### config.mk
export PLATFORM = ihp-sg13g2
export DESIGN_NAME = mux_rr_nx1
export DESIGN_NICKNAME = d
export VERILOG_FILES = /design/src/rtl/mux_rr_nx1.sv
export SDC_FILE = /design/constraint.sdc
export NUM_CORES = 1
export LEC_CHECK = 0
export BUFFER_PORTS_ARGS = -buffer_cell sg13g2_buf_4
export CAP_MARGIN = 20
export CORE_AREA = 20 20 83 86
export CTS_CLUSTER_DIAMETER = 200
export DETAILED_ROUTE_END_ITERATION = 10
export DIE_AREA = 0 0 103 106
export PLACE_DENSITY = 0.73
export SLEW_MARGIN = 20
export SYNTH_ARGS = -nofsm -noshare
export SYNTH_HDL_FRONTEND = slang
export SYNTH_SLANG_ARGS = --single-unit
### constraint.sdc
create_clock -name clk -period 3.42 [get_ports clk]
set_input_delay 1.026 -clock clk [delete_from_list [all_inputs] [get_ports clk]]
set_output_delay 1.026 -clock clk [all_outputs]
set_load 0.1 [all_outputs]
### src/rtl/mux_rr_nx1.sv
// mux_rr_nx1: N-to-1 valid/ready mux, manual select or round-robin; MUX_PKT_LOCK_EN adds packet lock.
// Latency: 1 cycle from input transfer to out_valid; sustains 1 beat/cycle.
// Backpressure: out_valid && !out_ready holds the output register and drops every in_ready.
module mux_rr_nx1 #(
    parameter int WIDTH    = 8,
    parameter int CHANNELS = 4,
    parameter int SEL_W    = 2
) (
    input  logic                      clk,
    input  logic                      rst,
    input  logic                      mode,
    input  logic [SEL_W-1:0]          sel,
    input  logic [CHANNELS*WIDTH-1:0] in_data,
    input  logic [CHANNELS-1:0]       in_valid,
    output logic [CHANNELS-1:0]       in_ready,
`ifdef MUX_PKT_LOCK_EN
    input  logic [CHANNELS-1:0]       in_last,
    output logic                      out_last,
`endif
    output logic [WIDTH-1:0]          out_data,
    output logic [SEL_W-1:0]          out_ch,
    output logic                      out_valid,
    input  logic                      out_ready
);

    logic [SEL_W-1:0] ptr;
    logic [SEL_W-1:0] rr_idx;
    logic [SEL_W-1:0] rr_g;
    logic             rr_hit;
    logic [SEL_W-1:0] grant;
    logic             grant_vld;
    logic [WIDTH-1:0] grant_dat;
    logic             load_en;
    logic             xfer;
`ifdef MUX_PKT_LOCK_EN
    logic             lock;
    logic [SEL_W-1:0] lock_ch;
`endif

    // Walk farthest-to-nearest so the first valid channel after ptr wins.
    always_comb begin
        rr_hit = 1'b0;
        rr_g   = '0;
        rr_idx = '0;
        for (int i = CHANNELS; i >= 1; i--) begin
            rr_idx = SEL_W'((int'(ptr) + i) % CHANNELS);
            if (in_valid[rr_idx]) begin
                rr_hit = 1'b1;
                rr_g   = rr_idx;
            end
        end
    end

    always_comb begin
        grant_vld = 1'b0;
        grant     = '0;
        if (!mode) begin
            if (int'(sel) < CHANNELS) begin
                grant_vld = in_valid[sel];
                grant     = sel;
            end
        end
`ifdef MUX_PKT_LOCK_EN
        else if (lock) begin
            grant_vld = in_valid[lock_ch];
            grant     = lock_ch;
        end
`endif
        else begin
            grant_vld = rr_hit;
            grant     = rr_g;
        end
    end

    assign load_en = !rst && (!out_valid || out_ready);
    assign xfer    = load_en && grant_vld;

    always_comb begin
        in_ready  = '0;
        grant_dat = '0;
        for (int k = 0; k < CHANNELS; k++) begin
            if (grant == SEL_W'(k)) begin
                in_ready[k] = xfer;
                grant_dat   = in_data[k*WIDTH +: WIDTH];
            end
        end
    end

    always_ff @(posedge clk or posedge rst) begin
        if (rst) begin
            out_valid <= 1'b0;
            out_data  <= '0;
            out_ch    <= '0;
            ptr       <= SEL_W'(CHANNELS - 1);
`ifdef MUX_PKT_LOCK_EN
            out_last  <= 1'b0;
            lock      <= 1'b0;
            lock_ch   <= '0;
`endif
        end else if (load_en) begin
            out_valid <= grant_vld;
            if (grant_vld) begin
                out_data <= grant_dat;
                out_ch   <= grant;
                if (mode) begin
                    ptr <= grant;
                end
`ifdef MUX_PKT_LOCK_EN
                out_last <= in_last[grant];
                // Lock only tracks round-robin packets; manual traffic leaves it alone.
                if (mode) begin
                    lock    <= !in_last[grant];
                    lock_ch <= grant;
                end
`endif
            end
        end
    end

endmodule

### ihp-sg13g2_excerpts/config.mk
# Excerpt of ihp-sg13g2/config.mk
# A value set with ?= is a default, which the design's own settings replace.
export DONT_USE_CELLS += \
sg13g2_lgcp_1 \
sg13g2_sighold \
sg13g2_slgcp_1 \
sg13g2_dfrbp_2
export IO_PLACER_V ?= Metal2
export IO_PLACER_H ?= Metal3
export MIN_ROUTING_LAYER    ?= Metal2
export MAX_ROUTING_LAYER    ?= Metal5
### ihp-sg13g2_excerpts/tech.lef
# Excerpt of ihp-sg13g2/lef/sg13g2_tech.lef
LAYER Metal2
  TYPE ROUTING ;
  DIRECTION VERTICAL ;
  PITCH 0.48 ;
  WIDTH 0.20 ;
END Metal2
LAYER Metal3
  TYPE ROUTING ;
  DIRECTION HORIZONTAL ;
  PITCH 0.42 ;
  WIDTH 0.20 ;
END Metal3
LAYER Metal4
  TYPE ROUTING ;
  DIRECTION VERTICAL ;
  PITCH 0.48 ;
  WIDTH 0.20 ;
END Metal4
LAYER Metal5
  TYPE ROUTING ;
  DIRECTION HORIZONTAL ;
  PITCH 0.42 ;
  WIDTH 0.20 ;
END Metal5
# Excerpt of ihp-sg13g2/lef/sg13g2_stdcell.lef
SITE CoreSite
  CLASS CORE ;
  SIZE 0.48 BY 3.78 ;
END CoreSite
### ihp-sg13g2_excerpts/setRC.tcl
# Excerpt of ihp-sg13g2/setRC.tcl
# kohm/um and pF/um, for estimates until the routed wires are extracted.
set_layer_rc -layer Metal2 -resistance 2.53519E-03 -capacitance 1.69121E-04
set_layer_rc -layer Metal3 -resistance 1.54329E-03 -capacitance 1.82832E-04
set_layer_rc -layer Metal4 -resistance 6.31424E-04 -capacitance 1.66454E-04
set_layer_rc -layer Metal5 -resistance 6.84051E-04 -capacitance 8.57431E-05
set_wire_rc -signal -resistance 2.07259E-03 -capacitance 1.73072E-04
set_wire_rc -clock -resistance 2.48603E-03 -capacitance 1.44812E-04
### ihp-sg13g2_excerpts/cells.lib
/* An excerpt, not the whole library; the values are those that the flow read. Cells: for some kinds
   of gate, the type with the most instances after synthesis of the first run. Some cells of the
   worst setup path after synthesis of the first run are included. Some of that path's arcs have
   their delay table, with only the index points near the path's slews and loads. Of an arc's
   conditions, only those that set its delay on the path are kept. The other tables are samples, cut
   to their first index points. Everything else is left out. */
/* ihp-sg13g2/lib/sg13g2_stdcell_typ_1p20V_25C.lib */
library (sg13g2_stdcell_typ_1p20V_25C) {
  delay_model : table_lookup;
  capacitive_load_unit (1,pf);
  leakage_power_unit : "1pW";
  time_unit : "1ns";
  voltage_unit : "1V";
  nom_temperature : 25;
  nom_voltage : 1.2;
  operating_conditions (sg13g2_stdcell_typ_1p20V_25C) {
    process : 1;
    temperature : 25;
    voltage : 1.2;
  }
  lu_table_template (TIMING_DELAY_7x7ds1) {
    variable_1 : input_net_transition;
    variable_2 : total_output_net_capacitance;
  }
  power_lut_template (passive_POWER_7x1ds1) {
    variable_1 : input_transition_time;
  }
  cell (sg13g2_and2_1) {
    area : 9.072;
    pin (X) {
      direction : "output";
      function : "(A*B)";
      timing () {
        related_pin : "B";
        timing_sense : positive_unate;
        timing_type : combinational;
        cell_rise (TIMING_DELAY_7x7ds1) {
          index_1 ("0.0186, 0.0966");
          index_2 ("0.001, 0.0234");
          values ( \
            "0.0708644, 0.139707", \
            "0.101782, 0.171414" \
          );
        }
      }
    }
    pin (A) {
      direction : "input";
      capacitance : 0.00254256;
      rise_capacitance : 0.00254437;
      fall_capacitance : 0.00254074;
    }
    pin (B) {
      direction : "input";
      capacitance : 0.00253612;
      rise_capacitance : 0.0025895;
      fall_capacitance : 0.00248274;
    }
  }
  cell (sg13g2_buf_4) {
    area : 14.5152;
    pin (X) {
      direction : "output";
      function : "A";
      timing () {
        related_pin : "A";
        timing_sense : positive_unate;
        timing_type : combinational;
        cell_rise (TIMING_DELAY_7x7ds1) {
          index_1 ("0.0186, 0.0966, 0.174");
          index_2 ("0.001, 0.0936");
          values ( \
            "0.0708627, 0.146472", \
            "0.112562, 0.189354", \
            "0.142069, 0.221334" \
          );
        }
      }
    }
    pin (A) {
      direction : "input";
      capacitance : 0.00370215;
      rise_capacitance : 0.0038592;
      fall_capacitance : 0.00354511;
    }
  }
  cell (sg13g2_dfrbpq_1) {
    area : 48.9888;
    cell_leakage_power : 510.516;
    pin (Q) {
      direction : "output";
      function : "IQ";
    }
    pin (CLK) {
      direction : "input";
      capacitance : 0.00276968;
      rise_capacitance : 0.00296935;
      fall_capacitance : 0.00253673;
      internal_power () {
        rise_power (passive_POWER_7x1ds1) {
          index_1 ("0.0186, 0.0966, 0.174");
          values ( \
            "0.0110468, 0.0106605, 0.0106869" \
          );
        }
      }
    }
    pin (D) {
      direction : "input";
      capacitance : 0.00141962;
      rise_capacitance : 0.00140953;
      fall_capacitance : 0.00142972;
    }
    pin (RESET_B) {
      direction : "input";
      capacitance : 0.00508666;
      rise_capacitance : 0.00509659;
      fall_capacitance : 0.00507838;
    }
    ff (IQ,IQN) {
      clear : "RESET_B'";
      clocked_on : "CLK";
      next_state : "D";
    }
  }
  cell (sg13g2_inv_1) {
    area : 5.4432;
    cell_leakage_power : 63.0032;
    pin (Y) {
      direction : "output";
      function : "!(A)";
      timing () {
        related_pin : "A";
        timing_sense : negative_unate;
        timing_type : combinational;
        cell_rise (TIMING_DELAY_7x7ds1) {
          index_1 ("0.0186, 0.0966, 0.174");
          index_2 ("0.001, 0.0234");
          values ( \
            "0.0205647, 0.0848969", \
            "0.0398334, 0.127379", \
            "0.0494593, 0.16103" \
          );
        }
      }
    }
    pin (A) {
      direction : "input";
      capacitance : 0.00286745;
      rise_capacitance : 0.0029192;
      fall_capacitance : 0.00281571;
    }
  }
  cell (sg13g2_mux4_1) {
    area : 38.1024;
    cell_leakage_power : 464.975;
    pin (X) {
      direction : "output";
      function : "(A0*(!S0*!S1))+(A1*(S0*!S1))+(A2*(!S0*S1))+(A3*(S0*S1))";
      timing () {
        related_pin : "S0";
        timing_sense : negative_unate;
        timing_type : combinational;
        when : "(A2 * !A3 * S1)";
        cell_rise (TIMING_DELAY_7x7ds1) {
          index_1 ("0.0186, 0.0966, 0.174");
          index_2 ("0.001, 0.0234");
          values ( \
            "0.175779, 0.256402", \
            "0.21308, 0.294029", \
            "0.238237, 0.318773" \
          );
        }
      }
    }
    pin (A0) {
      direction : "input";
      capacitance : 0.0027824;
      rise_capacitance : 0.00282588;
      fall_capacitance : 0.00273892;
    }
    pin (A1) {
      direction : "input";
      capacitance : 0.00275974;
      rise_capacitance : 0.00280055;
      fall_capacitance : 0.00271894;
    }
    pin (A2) {
      direction : "input";
      capacitance : 0.00278105;
      rise_capacitance : 0.0028228;
      fall_capacitance : 0.0027393;
    }
    pin (A3) {
      direction : "input";
      capacitance : 0.00284281;
      rise_capacitance : 0.00288339;
      fall_capacitance : 0.00280222;
    }
    pin (S0) {
      direction : "input";
      capacitance : 0.00824878;
      rise_capacitance : 0.00983066;
      fall_capacitance : 0.0066669;
    }
    pin (S1) {
      direction : "input";
      capacitance : 0.00501805;
      rise_capacitance : 0.0050733;
      fall_capacitance : 0.0049628;
    }
  }
  cell (sg13g2_nand2_1) {
    area : 7.2576;
    pin (Y) {
      direction : "output";
      function : "!(A*B)";
      timing () {
        related_pin : "B";
        timing_sense : negative_unate;
        timing_type : combinational;
        cell_fall (TIMING_DELAY_7x7ds1) {
          index_1 ("0.0186, 0.0966");
          index_2 ("0.001, 0.0234, 0.039");
          values ( \
            "0.0350609, 0.128175, 0.191859", \
            "0.0596944, 0.16506, 0.229528" \
          );
        }
      }
    }
    pin (A) {
      direction : "input";
      capacitance : 0.00288593;
      rise_capacitance : 0.00292764;
      fall_capacitance : 0.00284422;
    }
    pin (B) {
      direction : "input";
      capacitance : 0.00297812;
      rise_capacitance : 0.00309603;
      fall_capacitance : 0.0028602;
    }
  }
  cell (sg13g2_nor2_1) {
    area : 7.2576;
    pin (Y) {
      direction : "output";
      function : "!(A+B)";
      timing () {
        related_pin : "B";
        timing_sense : negative_unate;
        timing_type : combinational;
        cell_rise (TIMING_DELAY_7x7ds1) {
          index_1 ("0.0186, 0.0966");
          index_2 ("0.0648, 0.108");
          values ( \
            "0.406183, 0.654438", \
            "0.442158, 0.690831" \
          );
        }
      }
    }
    pin (A) {
      direction : "input";
      capacitance : 0.00304068;
      rise_capacitance : 0.00301218;
      fall_capacitance : 0.00306918;
    }
    pin (B) {
      direction : "input";
      capacitance : 0.00291906;
      rise_capacitance : 0.00299277;
      fall_capacitance : 0.00284534;
    }
  }
  cell (sg13g2_o21ai_1) {
    area : 9.072;
    pin (Y) {
      direction : "output";
      function : "!((A1+A2)*B1)";
      timing () {
        related_pin : "A2";
        timing_sense : negative_unate;
        timing_type : combinational;
        cell_fall (TIMING_DELAY_7x7ds1) {
          index_1 ("0.0186, 0.0966");
          index_2 ("0.001, 0.0234, 0.039");
          values ( \
            "0.0393224, 0.133673, 0.19786", \
            "0.0625656, 0.168741, 0.233757" \
          );
        }
      }
    }
    pin (A1) {
      direction : "input";
      capacitance : 0.00337155;
      rise_capacitance : 0.00346418;
      fall_capacitance : 0.00327892;
    }
    pin (A2) {
      direction : "input";
      capacitance : 0.0033406;
      rise_capacitance : 0.00352754;
      fall_capacitance : 0.00315366;
    }
    pin (B1) {
      direction : "input";
      capacitance : 0.00320963;
      rise_capacitance : 0.00329962;
      fall_capacitance : 0.00311964;
    }
  }
}
After elaboration in Yosys (flattened, before gate mapping)
Cells that the tools add are included.

Reduce and logical (&&, ||, !) cells: 8. Eq/ne operators: 3. Add/sub/neg operators: 4. Magnitude comparators: 5. Muxes and demuxes: 28.

Operator list (count): $mux 8 (4); $lt 2x3->1 const B (5); $mux 1 (14); $bmux 1 s2 (5); $mux 2 (5); $add 2x1->2 const B (2); $add 2x2->2 const B (2); $eq 2x2->1 const B (2); $reduce_and 3->1 (1); $eq 2x1->1 const B (1); $logic_and 1x1->1 (2); $logic_not 1->1 (2); $logic_not 2->1 (1); $reduce_and 2->1 (1); $logic_or 1x1->1 (1).

Flip-flop bits (word level): 13.

Logic depth before layout (Yosys ltp)
Gate-level depths: netlist of the first run.

Depth in word-level cells: 13. Depth in mapped cells: 8. Gate-level depth less buffers: 6.

Worst setup path before layout of the first run
Ideal clock, no wire load.

Path type: input to output. Start: in sel[0]. End: out in_ready[0]. Path slack: 0.139 ns. Stages: 7. Data arrival time: 2.255 ns. Data required time: 2.394 ns. Path buffers: 1. Path through: mux4_1 -> and2_1 -> o21ai_1 -> inv_1 -> buf_4 -> nand2_1 -> nor2_1.

Word-level cells in the longest chain between the ends: 5. Elaborated cells between the ends (all ways): 7. Classes of those cells: 5 x mux; 2 x reduce/logical.

Ends and longest elaborated chain: from (decl) (line 12) `input logic [SEL_W-1:0] sel,`; $bmux 1 s2 (line 59) `grant_vld = in_valid[sel];`; $mux 1 (implied by the code) (line 59); $mux 1 (line 57) `if (!mode) begin`; $logic_and 1x1->1 (line 76) `assign xfer = load_en && grant_vld;`; $mux 1 * (line 82) `if (grant == SEL_W'(k)) begin`; to (decl) (line 15) `output logic [CHANNELS-1:0] in_ready,`.

Every way passes the cells marked *; elsewhere a longest branch is shown, timed or not. The select of a mux whose other input is x is not followed.

Final worst setup path of the first run
Start: in sel[0]. End: out in_ready[2].

The elaborated chain is that of the path after synthesis.

Cells and area after synthesis of the first run, for the excerpt's cell types
Cells by type: dfrbpq_1 (count 13, area 636.9 um2); mux4_1 (count 9, area 342.9 um2); inv_1 (count 8, area 43.5 um2); nor2_1 (count 7, area 50.8 um2); o21ai_1 (count 6, area 54.4 um2); nand2_1 (count 3, area 21.8 um2); buf_4 (count 2, area 29.0 um2); and2_1 (count 2, area 18.1 um2); other types (11) (count 26, area 391.8 um2); all cells (count 76, area 1589.3 um2).

Cell delays on the worst setup path before layout of the first run
Ideal clock, no wire load.

Path type: input to output. Arrival at the input port: 1.0260 ns.

Arcs: mux4_1 (timing arc S0->X, transitions fall->rise, input transition 0.0000 ns, output load 0.0026 pF, cell delay 0.1726 ns, output arrival 1.1986 ns); and2_1 (timing arc B->X, transitions rise->rise, input transition 0.0338 ns, output load 0.0035 pF, cell delay 0.0847 ns, output arrival 1.2833 ns); o21ai_1 (timing arc A2->Y, transitions rise->fall, input transition 0.0295 ns, output load 0.0120 pF, cell delay 0.0895 ns, output arrival 1.3728 ns); inv_1 (timing arc A->Y, transitions fall->rise, input transition 0.0961 ns, output load 0.0070 pF, cell delay 0.0631 ns, output arrival 1.4359 ns); buf_4 (timing arc A->X, transitions rise->rise, input transition 0.0510 ns, output load 0.0474 pF, cell delay 0.1263 ns, output arrival 1.5622 ns); nand2_1 (timing arc B->Y, transitions rise->fall, input transition 0.0640 ns, output load 0.0057 pF, cell delay 0.0704 ns, output arrival 1.6326 ns); nor2_1 (timing arc B->Y, transitions fall->rise, input transition 0.0492 ns, output load 0.1000 pF, cell delay 0.6227 ns, output arrival 2.2553 ns).

Data arrival time: 2.2553 ns. Data required time: 2.3940 ns. Path slack: 0.1387 ns.

==> impl_metrics.py, run 1 <==
metrics = {
    "floorplan": {
        "die_area_sq_um": 10920,
        "initial_core_util_pct": 42.12,
        "well_tap_count": 0,
        "placementRows": 16,
        "die_w_um": 103,
        "boundaryPins": 57,
        "chipHeight_um": 106,
        "core_region_area_sq_um": 3774,
    },
    "logic_synthesis": {
        "post_synth_net_total": 118,
        "synth_cell_type_count": 19,
        "ys.flop_type": "sg13g2_dfrbpq_1",
        "netlist.top_cell.by_area": "sg13g2_dfrbpq_1",
        "netlist_instances": 76,
        "post-synth-top-count-cell": "sg13g2_dfrbpq_1",
        "synth.avg_cell_area_sq_um": 20.91,
        "ys_top_cells_by_area": "sg13g2_dfrbpq_1 40%, sg13g2_mux4_1 22%, sg13g2_mux2_1 10%, sg13g2_o21ai_1 3.4%, sg13g2_nor2_1 3.2%",
        "yosysWarnings": 1,
        "syn-cell-area_sq_um": 1589,
        "synth-seq-area-share_pct": 40.07,
        "netlist_top_cells_count": "13 x sg13g2_dfrbpq_1, 9 x sg13g2_mux2_1, 9 x sg13g2_mux4_1",
        "area_share_of_the_leading_cell_type_in_the_synthesized_netlist_pct": 40.07,
        "synth-seq-cells": 13,
    },
    "clock_tree": {
        "clock_sinks": 13,
        "postCtsSetupBuffers": 0,
        "clk_pin_slew_worst_paths_ns": 0.07,
        "cts-hold-fix-buffers": 0,
        "cts-root-buf": "sg13g2_buf_2",
        "clock_tree_from_tritoncts": "done",
        "clkLatencyLatePin_ns": 0.17,
        "cts_max_path_buffers": 2,
        "cts-buffers-inserted": 3,
        "cts_repair_resize_count": 0,
        "htree_num_levels": 1,
    },
    "drt": {
        "drt_first_iter_violations": 42,
        "route.top_layer_used": "Metal4",
        "via_per_inst": 5.577,
        "wl_metal3_um": 1854,
        "post_drt_wl_per_cell_um": 30.32,
        "finalWirelength_um": 4154,
        "detailroute.via_count": 764,
        "detail-route-antenna-nets": 0,
        "wl_metal2_um": 2257,
        "wl_metal4_um": 42,
        "remaining_drc_errors": 0,
        "drt-pass1-iter-count": 4,
    },
    "place": {
        "place.port_buffers": 56,
        "dp_hpwl_um": 3734,
        "gpl.final_weighted_congestion": 0.5532,
    },
    "grt": {
        "antenna_found_initial": 0,
        "global_route.overflow_total": 0,
        "track_usage_pct": 5.346,
        "maximum_number_of_pins_on_one_net_before_global_route_repair": 8,
        "global_route_wire_length_before_repair_um": 6242,
        "grt_pass1_vias": 843,
    },
    "cells_and_area": {
        "ff_latch_area_sq_um": 636.9,
        "multi_input_area_sq_um": 811.0,
        "fill_cells": 191,
        "layout.nets": 180,
        "area_growth_pct": 49.32,
        "fraction_of_the_core_area_covered_by_cells_at_the_end_of_the_flow_pct": 62.88,
        "ant_diodes": 0,
        "final_layout_size_suffix_gt1_share_pct": 43.80,
    },
    "worst_setup_path": {
        "crit_family": "buffers and inverters",
        "start_kind": "input port",
        "cp_slowest_cell": "sg13g2_mux4_1",
        "timing.critical_path.arrival_ns": 2.07,
        "crit_top_cell": "sg13g2_buf_4",
        "crit_path_cell_trace": "buf_4 > mux4_1 > and2_1 > o21ai_1 > inv_1 > nand2b_1 > nor2_1 > buf_4",
        "critical-path-max-stage-delay_ns": 0.21,
        "crit_type": "in -> out",
        "crit_path_end_kind": "output pin",
        "critPathBufInv": 3,
        "worst_ep_required_time_ns": 2.39,
        "regToRegSetupSlack_ns": 1.86,
        "path_max_fanout": 6,
    },
    "timing": {
        "fanout_violations": 0,
        "final.min_clock_period_ns": 3.091,
        "clock_skew_ns": 0.001166,
        "rsz0062_at_grt": "no",
        "timing.final.max_slew_violations": 0,
        "timing.final.hold_violations": 0,
        "fmax_mhz": 323.5,
        "sum_of_negative_setup_slack_ns": 0,
        "tightest_hold_margin_ns": 0.3042,
        "slew_headroom_pct": 87.24,
        "layout_worst_path_cycle_share_pct": 90.39,
        "setup_viol_count_final": 0,
        "tightestPinTransition_ns": 0.3200,
    },
    "job": {
        "maxcap_violations": 0,
    },
    "pwr": {
        "static-leakage-power_nw": 108.9,
        "ir_worst_vdd_v": 0.001292,
        "power_density_over_cell_area_nw_per_um2": 285.9,
    },
    "min_path": {
        "hold_path_class": "reg -> reg",
    },
    "run_status": {
        "outcome": "complete, no violations",
    },
}
==> path summary, 6_finish.rpt <==
kind / start / to / cells past startpoint
max: sel[0] / in_ready[2] / 8
min: out_ch[0] / out_ch[0] / 2
max reg2reg: ptr[1] / out_data[4] / 7
min reg2reg: out_ch[0] / out_ch[0] / 2
max in group asynchronous: rst / out_data[2] / 3
min in group asynchronous: rst / out_data[4] / 2
==> flip-flops by register name, indices dropped and copies added (netlist names) <==
signal     cells
out_ch         2
out_data       8
out_valid      1
ptr            2
==> power breakdown <==
group | switching, W | internal [W]
sequential | 0.0000225 | 0.000267
clock | 0.0000297 | 0.0000185
combinational | 0.000211 | 0.000130
==> final cells by class <==
| cell class | count | area share, % |
|---|---|---|
| Sequential cell | 13 | 26.83 |
| Multi-Input combinational cell | 51 | 34.17 |
| Inverter | 8 | 1.835 |
| Clock inverter | 1 | 0.2294 |
| Timing Repair Buffer | 61 | 35.78 |
| Clock buffer | 3 | 1.147 |
==> layer usage <==
| metal | vias up | global-route usage [%] |
|---|---|---|
| Metal5 | - | 0 |
| Metal4 | 0 | 0 |
| Metal3 | 12 | 7.966 |
| Metal2 | 335 | 14.39 |
| Metal1 | 417 | - |
==> kinds of logic after synthesis <==
group	synth area share, %
simple gates	10.05
mux	33.11
buf+inv	8.905
flops	40.07
compound gates	7.872
==> stage by stage <==
stage          worst slack, ns  total power, W  std cells  instance area, sq um
3_3_place_gp            0.3757       0.0006312        133                  2341
2_1_floorplan           0.1387       0.0005410         76                  1589
6_report                0.3287       0.0006785        137                  2373
4_1_cts                 0.3256       0.0006844        137                  2373
5_1_grt                 0.2119       0.0007019        137                  2373
3_5_place_dp            0.3339       0.0006366        133                  2341
==> worst min-delay path: cells and delay by family, from the launching register on <==
kind / cells / cell delay [ns]
AO/OA/AOI/OAI: 1 / 0.04
AND/OR/NAND/NOR: 1 / 0.04
flip-flops: 1 / 0.20
==> layout by cell type, fill, tap and decap left out <==
| master | instances |
|---|---|
| sg13g2_buf_4 | 56 |
| sg13g2_dfrbpq_1 | 13 |
| sg13g2_inv_1 | 9 |
| sg13g2_mux2_1 | 9 |
| sg13g2_mux4_1 | 9 |
| sg13g2_nor2_1 | 7 |
| sg13g2_o21ai_1 | 6 |
| sg13g2_buf_1 | 5 |
| sg13g2_a21oi_1 | 4 |
| sg13g2_nand2b_1 | 4 |
| sg13g2_nand2_1 | 3 |
| sg13g2_buf_2 | 3 |
| sg13g2_and2_1 | 2 |
| sg13g2_a22oi_1 | 2 |
| sg13g2_nor4_1 | 1 |
| sg13g2_a21o_1 | 1 |
| sg13g2_nand3b_1 | 1 |
| sg13g2_nand3_1 | 1 |
| sg13g2_mux2_2 | 1 |
Note: power is estimated with default switching activity, not from simulation.
==> inputs of run 2 (changes only) <==
--- a/config.mk
+++ b/config.mk
@@ -5,7 +5,7 @@
 export SDC_FILE = /design/constraint.sdc
 export NUM_CORES = 1
 export LEC_CHECK = 0
-export BUFFER_PORTS_ARGS = -buffer_cell sg13g2_buf_4
+export BUFFER_PORTS_ARGS = -buffer_cell sg13g2_buf_2
 export CAP_MARGIN = 20
 export CORE_AREA = 20 20 83 86
 export CTS_CLUSTER_DIAMETER = 200
==> run 2 against run 1 <==
  * Via count down 0.13%
  * Register-to-register slack gained 0.03 ns
  * Routed wire length down 4.9%
  * Worst hold slack better by 0.00096 ns
  * Power fell by 5.2%
  * First-iteration DRC count down 52%
==> impl_metrics.py, run 2 (same netlist as run 1, synthesis figures left out) <==
metrics = {
    "pwr": {
        "ir_worst_vdd_v": 0.0009449,
        "p_switching_w": 0.0002590,
        "combinationalPowerShare_pct": 48.0,
        "internal_power_w": 0.0003841,
        "share_clk_of_total_power_pct": 7.6,
        "static-leakage-power_nw": 119.1,
        "switching_share_pct": 40.27,
        "seq_power_share_pct": 44.4,
        "power_density_over_cell_area_nw_per_um2": 311.0,
    },
    "place": {
        "dp_hpwl_um": 3489,
        "cell_count_after_placement": 133,
        "preCtsSetupSlack_ns": 0.3144,
        "gpl.final_weighted_congestion": 0.5688,
        "place.port_buffers": 56,
    },
    "timing": {
        "fmax_mhz": 321.2,
        "final.min_clock_period_ns": 3.113,
        "sum_of_negative_setup_slack_ns": 0,
        "tightestPinTransition_ns": 0.2982,
        "setup_ws_ns": 0.3067,
        "rsz0062_at_grt": "no",
        "clock_skew_ns": 0.0008372,
        "setup_viol_count_final": 0,
        "timing.final.hold_violations": 0,
        "fanout_violations": 0,
        "slew_headroom_pct": 88.11,
        "timing.final.max_slew_violations": 0,
        "layout_worst_path_cycle_share_pct": 91.03,
    },
    "clock_tree": {
        "clk_pin_slew_worst_paths_ns": 0.07,
        "postCtsSetupBuffers": 0,
        "htree_num_levels": 1,
        "cts_max_path_buffers": 2,
        "cts-root-buf": "sg13g2_buf_2",
        "cts_repair_resize_count": 0,
        "cts-hold-fix-buffers": 0,
        "cts-buffers-inserted": 3,
        "clkLatencyLatePin_ns": 0.17,
        "clock_sinks": 13,
        "clock_tree_from_tritoncts": "done",
    },
    "floorplan": {
        "placementRows": 16,
        "core_region_area_sq_um": 3774,
        "die_w_um": 103,
        "initial_core_util_pct": 42.12,
        "well_tap_count": 0,
        "boundaryPins": 57,
        "chipHeight_um": 106,
        "die_area_sq_um": 10920,
    },
    "cells_and_area": {
        "fill_cells": 217,
        "mostFrequentLayoutCells": "59 x sg13g2_buf_2, 13 x sg13g2_dfrbpq_1, 9 x sg13g2_inv_1, 9 x sg13g2_mux2_1, 9 x sg13g2_mux4_1",
        "ff_latch_area_sq_um": 636.9,
        "ant_diodes": 0,
        "largest_register_ff_count": 8,
        "final_layout_size_suffix_gt1_share_pct": 43.80,
        "multi_input_area_sq_um": 811.0,
        "final_common_cell": "sg13g2_buf_2",
        "area_growth_pct": 30.14,
        "layout.nets": 180,
        "instances_no_fill": 137,
        "fraction_of_the_core_area_covered_by_cells_at_the_end_of_the_flow_pct": 54.81,
        "layout_top_registers": "out_data x8, out_ch x2, ptr x2",
        "largest_register": "out_data",
    },
    "grt": {
        "maximum_number_of_pins_on_one_net_before_global_route_repair": 8,
        "global_route.overflow_total": 0,
        "antenna_found_initial": 0,
        "track_usage_pct": 4.971,
        "grt_pass1_vias": 826,
        "global_route_wire_length_before_repair_um": 5781,
    },
    "drt": {
        "detail-route-antenna-nets": 0,
        "via_per_inst": 5.569,
        "finalWirelength_um": 3950,
        "drt_first_iter_violations": 20,
        "drt-pass1-iter-count": 4,
        "post_drt_wl_per_cell_um": 28.83,
        "detailroute.via_count": 763,
        "remaining_drc_errors": 0,
    },
    "worst_setup_path": {
        "crit_path_end_kind": "output pin",
        "worst_ep_required_time_ns": 2.39,
        "crit_type": "in -> out",
        "timing.critical_path.arrival_ns": 2.09,
        "path_max_fanout": 7,
        "start_kind": "input port",
    },
    "job": {
        "maxcap_violations": 0,
    },
    "min_path": {
        "hold_path_class": "reg -> reg",
    },
    "run_status": {
        "outcome": "complete, no violations",
    },
}
run 2: cell types whose count changed in the layout (fill, tap and decap cells not counted):
cell,delta
sg13g2_buf_2,+56
sg13g2_buf_4,-56
run 2: power by group through the flow:
| stage | registers [W] | logic, W | clock network [W] |
|---|---|---|---|
| after floorplan | 0.000433 | 0.000108 | 0 |
| after global placement | 0.000289 | 0.000309 | 0 |
| after detailed placement | 0.000290 | 0.000310 | 0 |
| after CTS | 0.000286 | 0.000311 | 0.0000504 |
| after global routing | 0.000289 | 0.000322 | 0.0000552 |
| final | 0.000286 | 0.000309 | 0.0000487 |
run 2: metal layers:
| layer | routed length, um | track usage, % | vias up | share of wire [%] |
|---|---|---|---|---|
| Metal1 | - | - | 419 | - |
| Metal4 | 17 | 0 | 0 | 0.43 |
| Metal2 | 2097 | 12.60 | 336 | 53 |
| Metal3 | 1835 | 7.966 | 8 | 46 |
| Metal5 | 0 | 0 | - | 0 |
run 2: path summary, 6_finish.rpt:
path,startpoint,to,slack [ns],cells past startpoint
max,in_valid[3],in_ready[2],0.31,8
min,out_ch[0],out_ch[0],0.31,2
max reg2reg,ptr[1],out_data[4],1.89,7
min reg2reg,out_ch[0],out_ch[0],0.31,2
max in group asynchronous,rst,out_data[0],1.94,3
min in group asynchronous,rst,out_valid,1.20,2
run 2: per-stage QoR:
step | total power [W] | cell area (sq um) | hold slack [ns]
6_report | 0.0006432 | 2068 | 0.3052
5_1_grt | 0.0006661 | 2068 | 0.3301
4_1_cts | 0.0006477 | 2068 | 0.3087
3_5_place_dp | 0.0006006 | 2036 | 0.2872
3_3_place_gp | 0.0005975 | 2036 | 0.2797
2_1_floorplan | 0.0005410 | 1589 | 0.3101
run 2: final cells by class:
cell class	count	share of cell area [%]
clock buffers	3	1.316
inverters	8	2.105
flip-flops and latches	13	30.79
multi-input cells	51	39.21
repair buffers	61	26.32
clock inverters	1	0.2632
run 2: worst max-delay path, stage by stage:
cell and delay, ns:
sg13g2_buf_2 0.09, sg13g2_mux4_1 0.19, sg13g2_and2_1 0.08, sg13g2_o21ai_1 0.16, sg13g2_inv_1 0.17, sg13g2_nand2b_1 0.10, sg13g2_nor2_1 0.05, sg13g2_buf_2 0.21
==> inputs of run 3 (changes only) <==
--- a/config.mk
+++ b/config.mk
@@ -7,11 +7,10 @@
 export LEC_CHECK = 0
 export BUFFER_PORTS_ARGS = -buffer_cell sg13g2_buf_2
 export CAP_MARGIN = 20
-export CORE_AREA = 20 20 83 86
+export CORE_MARGIN = 20
+export CORE_UTILIZATION = 30
 export CTS_CLUSTER_DIAMETER = 200
 export DETAILED_ROUTE_END_ITERATION = 10
-export DIE_AREA = 0 0 103 106
-export PLACE_DENSITY = 0.73
 export SLEW_MARGIN = 20
 export SYNTH_ARGS = -nofsm -noshare
 export SYNTH_HDL_FRONTEND = slang
==> run 3 against run 2 <==
  * Critical endpoint unchanged
  * Critical path depth unchanged
  * Power is 2.7% higher
  * Clock skew rose by 0.0012 ns
  * First-iteration DRC count up 85%
  * Setup slack gained 0.068 ns
  * Global-route usage down 0.76 points
  * Core utilization shrank 13 points
  * Routed wire length down 1.2%
  * Final cell count down 0.73%
==> impl_metrics.py, run 3 (same netlist as run 1, synthesis figures left out) <==
metrics = {
    "pwr": {
        "p_switching_w": 0.0002601,
        "static-leakage-power_nw": 191.0,
        "switching_share_pct": 39.38,
        "combinationalPowerShare_pct": 46.5,
        "internal_power_w": 0.0004001,
        "power_density_over_cell_area_nw_per_um2": 317.9,
        "ir_worst_vdd_v": 0.001496,
        "share_clk_of_total_power_pct": 10.0,
        "seq_power_share_pct": 43.4,
    },
    "worst_setup_path": {
        "crit_path_end_kind": "output pin",
        "worst_ep_required_time_ns": 2.39,
        "start_kind": "input port",
        "crit_type": "in -> out",
        "critical_path.startpoint": "in_valid[3]",
        "timing.critical_path.arrival_ns": 2.02,
        "regToRegStartpoint": "ptr[1]",
        "path_max_fanout": 7,
    },
    "cells_and_area": {
        "largest_register": "out_data",
        "ant_diodes": 0,
        "final_layout_size_suffix_gt1_share_pct": 44.12,
        "final_common_cell": "sg13g2_buf_2",
        "largest_register_ff_count": 8,
        "area_growth_pct": 30.71,
        "layout_top_registers": "out_data x8, out_ch x2, ptr x2",
        "mostFrequentLayoutCells": "56 x sg13g2_buf_2, 13 x sg13g2_dfrbpq_1, 9 x sg13g2_inv_1, 9 x sg13g2_mux2_1, 9 x sg13g2_mux4_1",
        "layout.nets": 179,
        "fill_cells": 305,
    },
    "drt": {
        "detailroute.via_count": 755,
        "drt-pass1-iter-count": 4,
        "via_per_inst": 5.551,
        "post_drt_wl_per_cell_um": 28.69,
        "drt_first_iter_violations": 37,
        "detail-route-antenna-nets": 0,
        "remaining_drc_errors": 0,
        "finalWirelength_um": 3902,
    },
    "grt": {
        "global_route.overflow_total": 0,
        "antenna_found_initial": 0,
        "grt_pass1_vias": 811,
        "track_usage_pct": 4.207,
        "maximum_number_of_pins_on_one_net_before_global_route_repair": 9,
        "global_route_wire_length_before_repair_um": 5745,
    },
    "clock_tree": {
        "clkLatencyLatePin_ns": 0.17,
        "clk_pin_slew_worst_paths_ns": 0.05,
        "htree_num_levels": 1,
        "cts_max_path_buffers": 2,
        "postCtsSetupBuffers": 0,
        "cts-hold-fix-buffers": 0,
        "cts_repair_resize_count": 0,
        "cts-root-buf": "sg13g2_buf_4",
        "cts-buffers-inserted": 3,
        "clock_tree_from_tritoncts": "done",
        "clock_sinks": 13,
    },
    "timing": {
        "fmax_mhz": 328.3,
        "tightestPinTransition_ns": 0.3212,
        "slew_headroom_pct": 87.19,
        "timing.final.hold_violations": 0,
        "rsz0062_at_grt": "no",
        "setup_viol_count_final": 0,
        "final.min_clock_period_ns": 3.046,
        "fanout_violations": 0,
        "layout_worst_path_cycle_share_pct": 89.06,
        "timing.final.max_slew_violations": 0,
        "sum_of_negative_setup_slack_ns": 0,
        "clock_skew_ns": 0.002011,
        "setup_ws_ns": 0.3743,
    },
    "floorplan": {
        "core_region_area_sq_um": 4932,
        "placementRows": 18,
        "boundaryPins": 57,
        "chipHeight_um": 112.8,
        "initial_core_util_pct": 32.23,
        "die_w_um": 112.8,
        "well_tap_count": 0,
        "die_area_sq_um": 12720,
    },
    "place": {
        "preCtsSetupSlack_ns": 0.3730,
        "gpl.final_weighted_congestion": 0.5526,
        "dp_hpwl_um": 3431,
        "place.port_buffers": 56,
    },
    "run_status": {
        "outcome": "complete, no violations",
    },
    "min_path": {
        "hold_path_class": "reg -> reg",
        "min-delay-start": "out_ch[0]",
    },
    "job": {
        "maxcap_violations": 0,
    },
}
[run 3: changes by cell type in the layout (fill, tap and decap cells not counted), sizes merged]
cell,delta
buf,-1
[run 3: final timing paths]
kind	slack, ns	to	cells after the start
max in group asynchronous	1.95	out_data[3]	3
setup reg to reg	1.82	out_data[7]	7
setup / recovery	0.37	in_ready[2]	8
hold reg to reg	0.31	out_ch[0]	2
min in group asynchronous	1.18	out_valid	2
hold / removal	0.31	out_ch[0]	2
[run 3: layer usage]
metal / wire length (um) / GRT usage (%) / vias up
Metal1: - / - / 415
Metal2: 2334 / 12.03 / 328
Metal3: 1461 / 5.661 / 12
Metal4: 106 / 0 / 0
Metal5: 0 / 0 / -
[run 3: power by group through the flow]
stage / combinational [W] / clock (W) / sequential [W]
after floorplan: 0.000108 / 0 / 0.000433
after global placement: 0.000307 / 0 / 0.000289
after detailed placement: 0.000309 / 0 / 0.000290
after CTS: 0.000310 / 0.0000694 / 0.000288
after global routing: 0.000320 / 0.0000748 / 0.000291
final: 0.000307 / 0.0000662 / 0.000287
[run 3: area by class of cell]
cell class                      instances  area, sq um  share of cell area, %
Multi-Input combinational cell         51        811.0                  39.04
Sequential cell                        13        636.9                  30.65
Timing Repair Buffer                   60        537.1                  25.85
Clock buffer                            3        43.55                  2.096
Inverter                                8        43.55                  2.096
Clock inverter                          1        5.443                 0.2620
[run 3: stage by stage]
| step | power [W] | util, % | hold slack [ns] | area (sq um) | cells |
|---|---|---|---|---|---|
| final | 0.0006604 | 42.13 | 0.3110 | 2077 | 136 |
| after global routing | 0.0006853 | 42.13 | 0.3288 | 2077 | 136 |
| after CTS | 0.0006667 | 42.13 | 0.3148 | 2077 | 136 |
| after detailed placement | 0.0005993 | 41.13 | 0.3008 | 2029 | 132 |
| after global placement | 0.0005954 | 41.13 | 0.2738 | 2029 | 132 |
| after floorplan | 0.0005410 | - | 0.3101 | 1589 | 76 |
[run 3: worst max-delay path, cell delays in order]
cell             delay (ns)
sg13g2_buf_2           0.09
sg13g2_mux4_1          0.20
sg13g2_and2_1          0.08
sg13g2_o21ai_1         0.16
sg13g2_inv_1           0.12
sg13g2_nand2b_1        0.09
sg13g2_nor2_1          0.05
sg13g2_buf_2           0.21
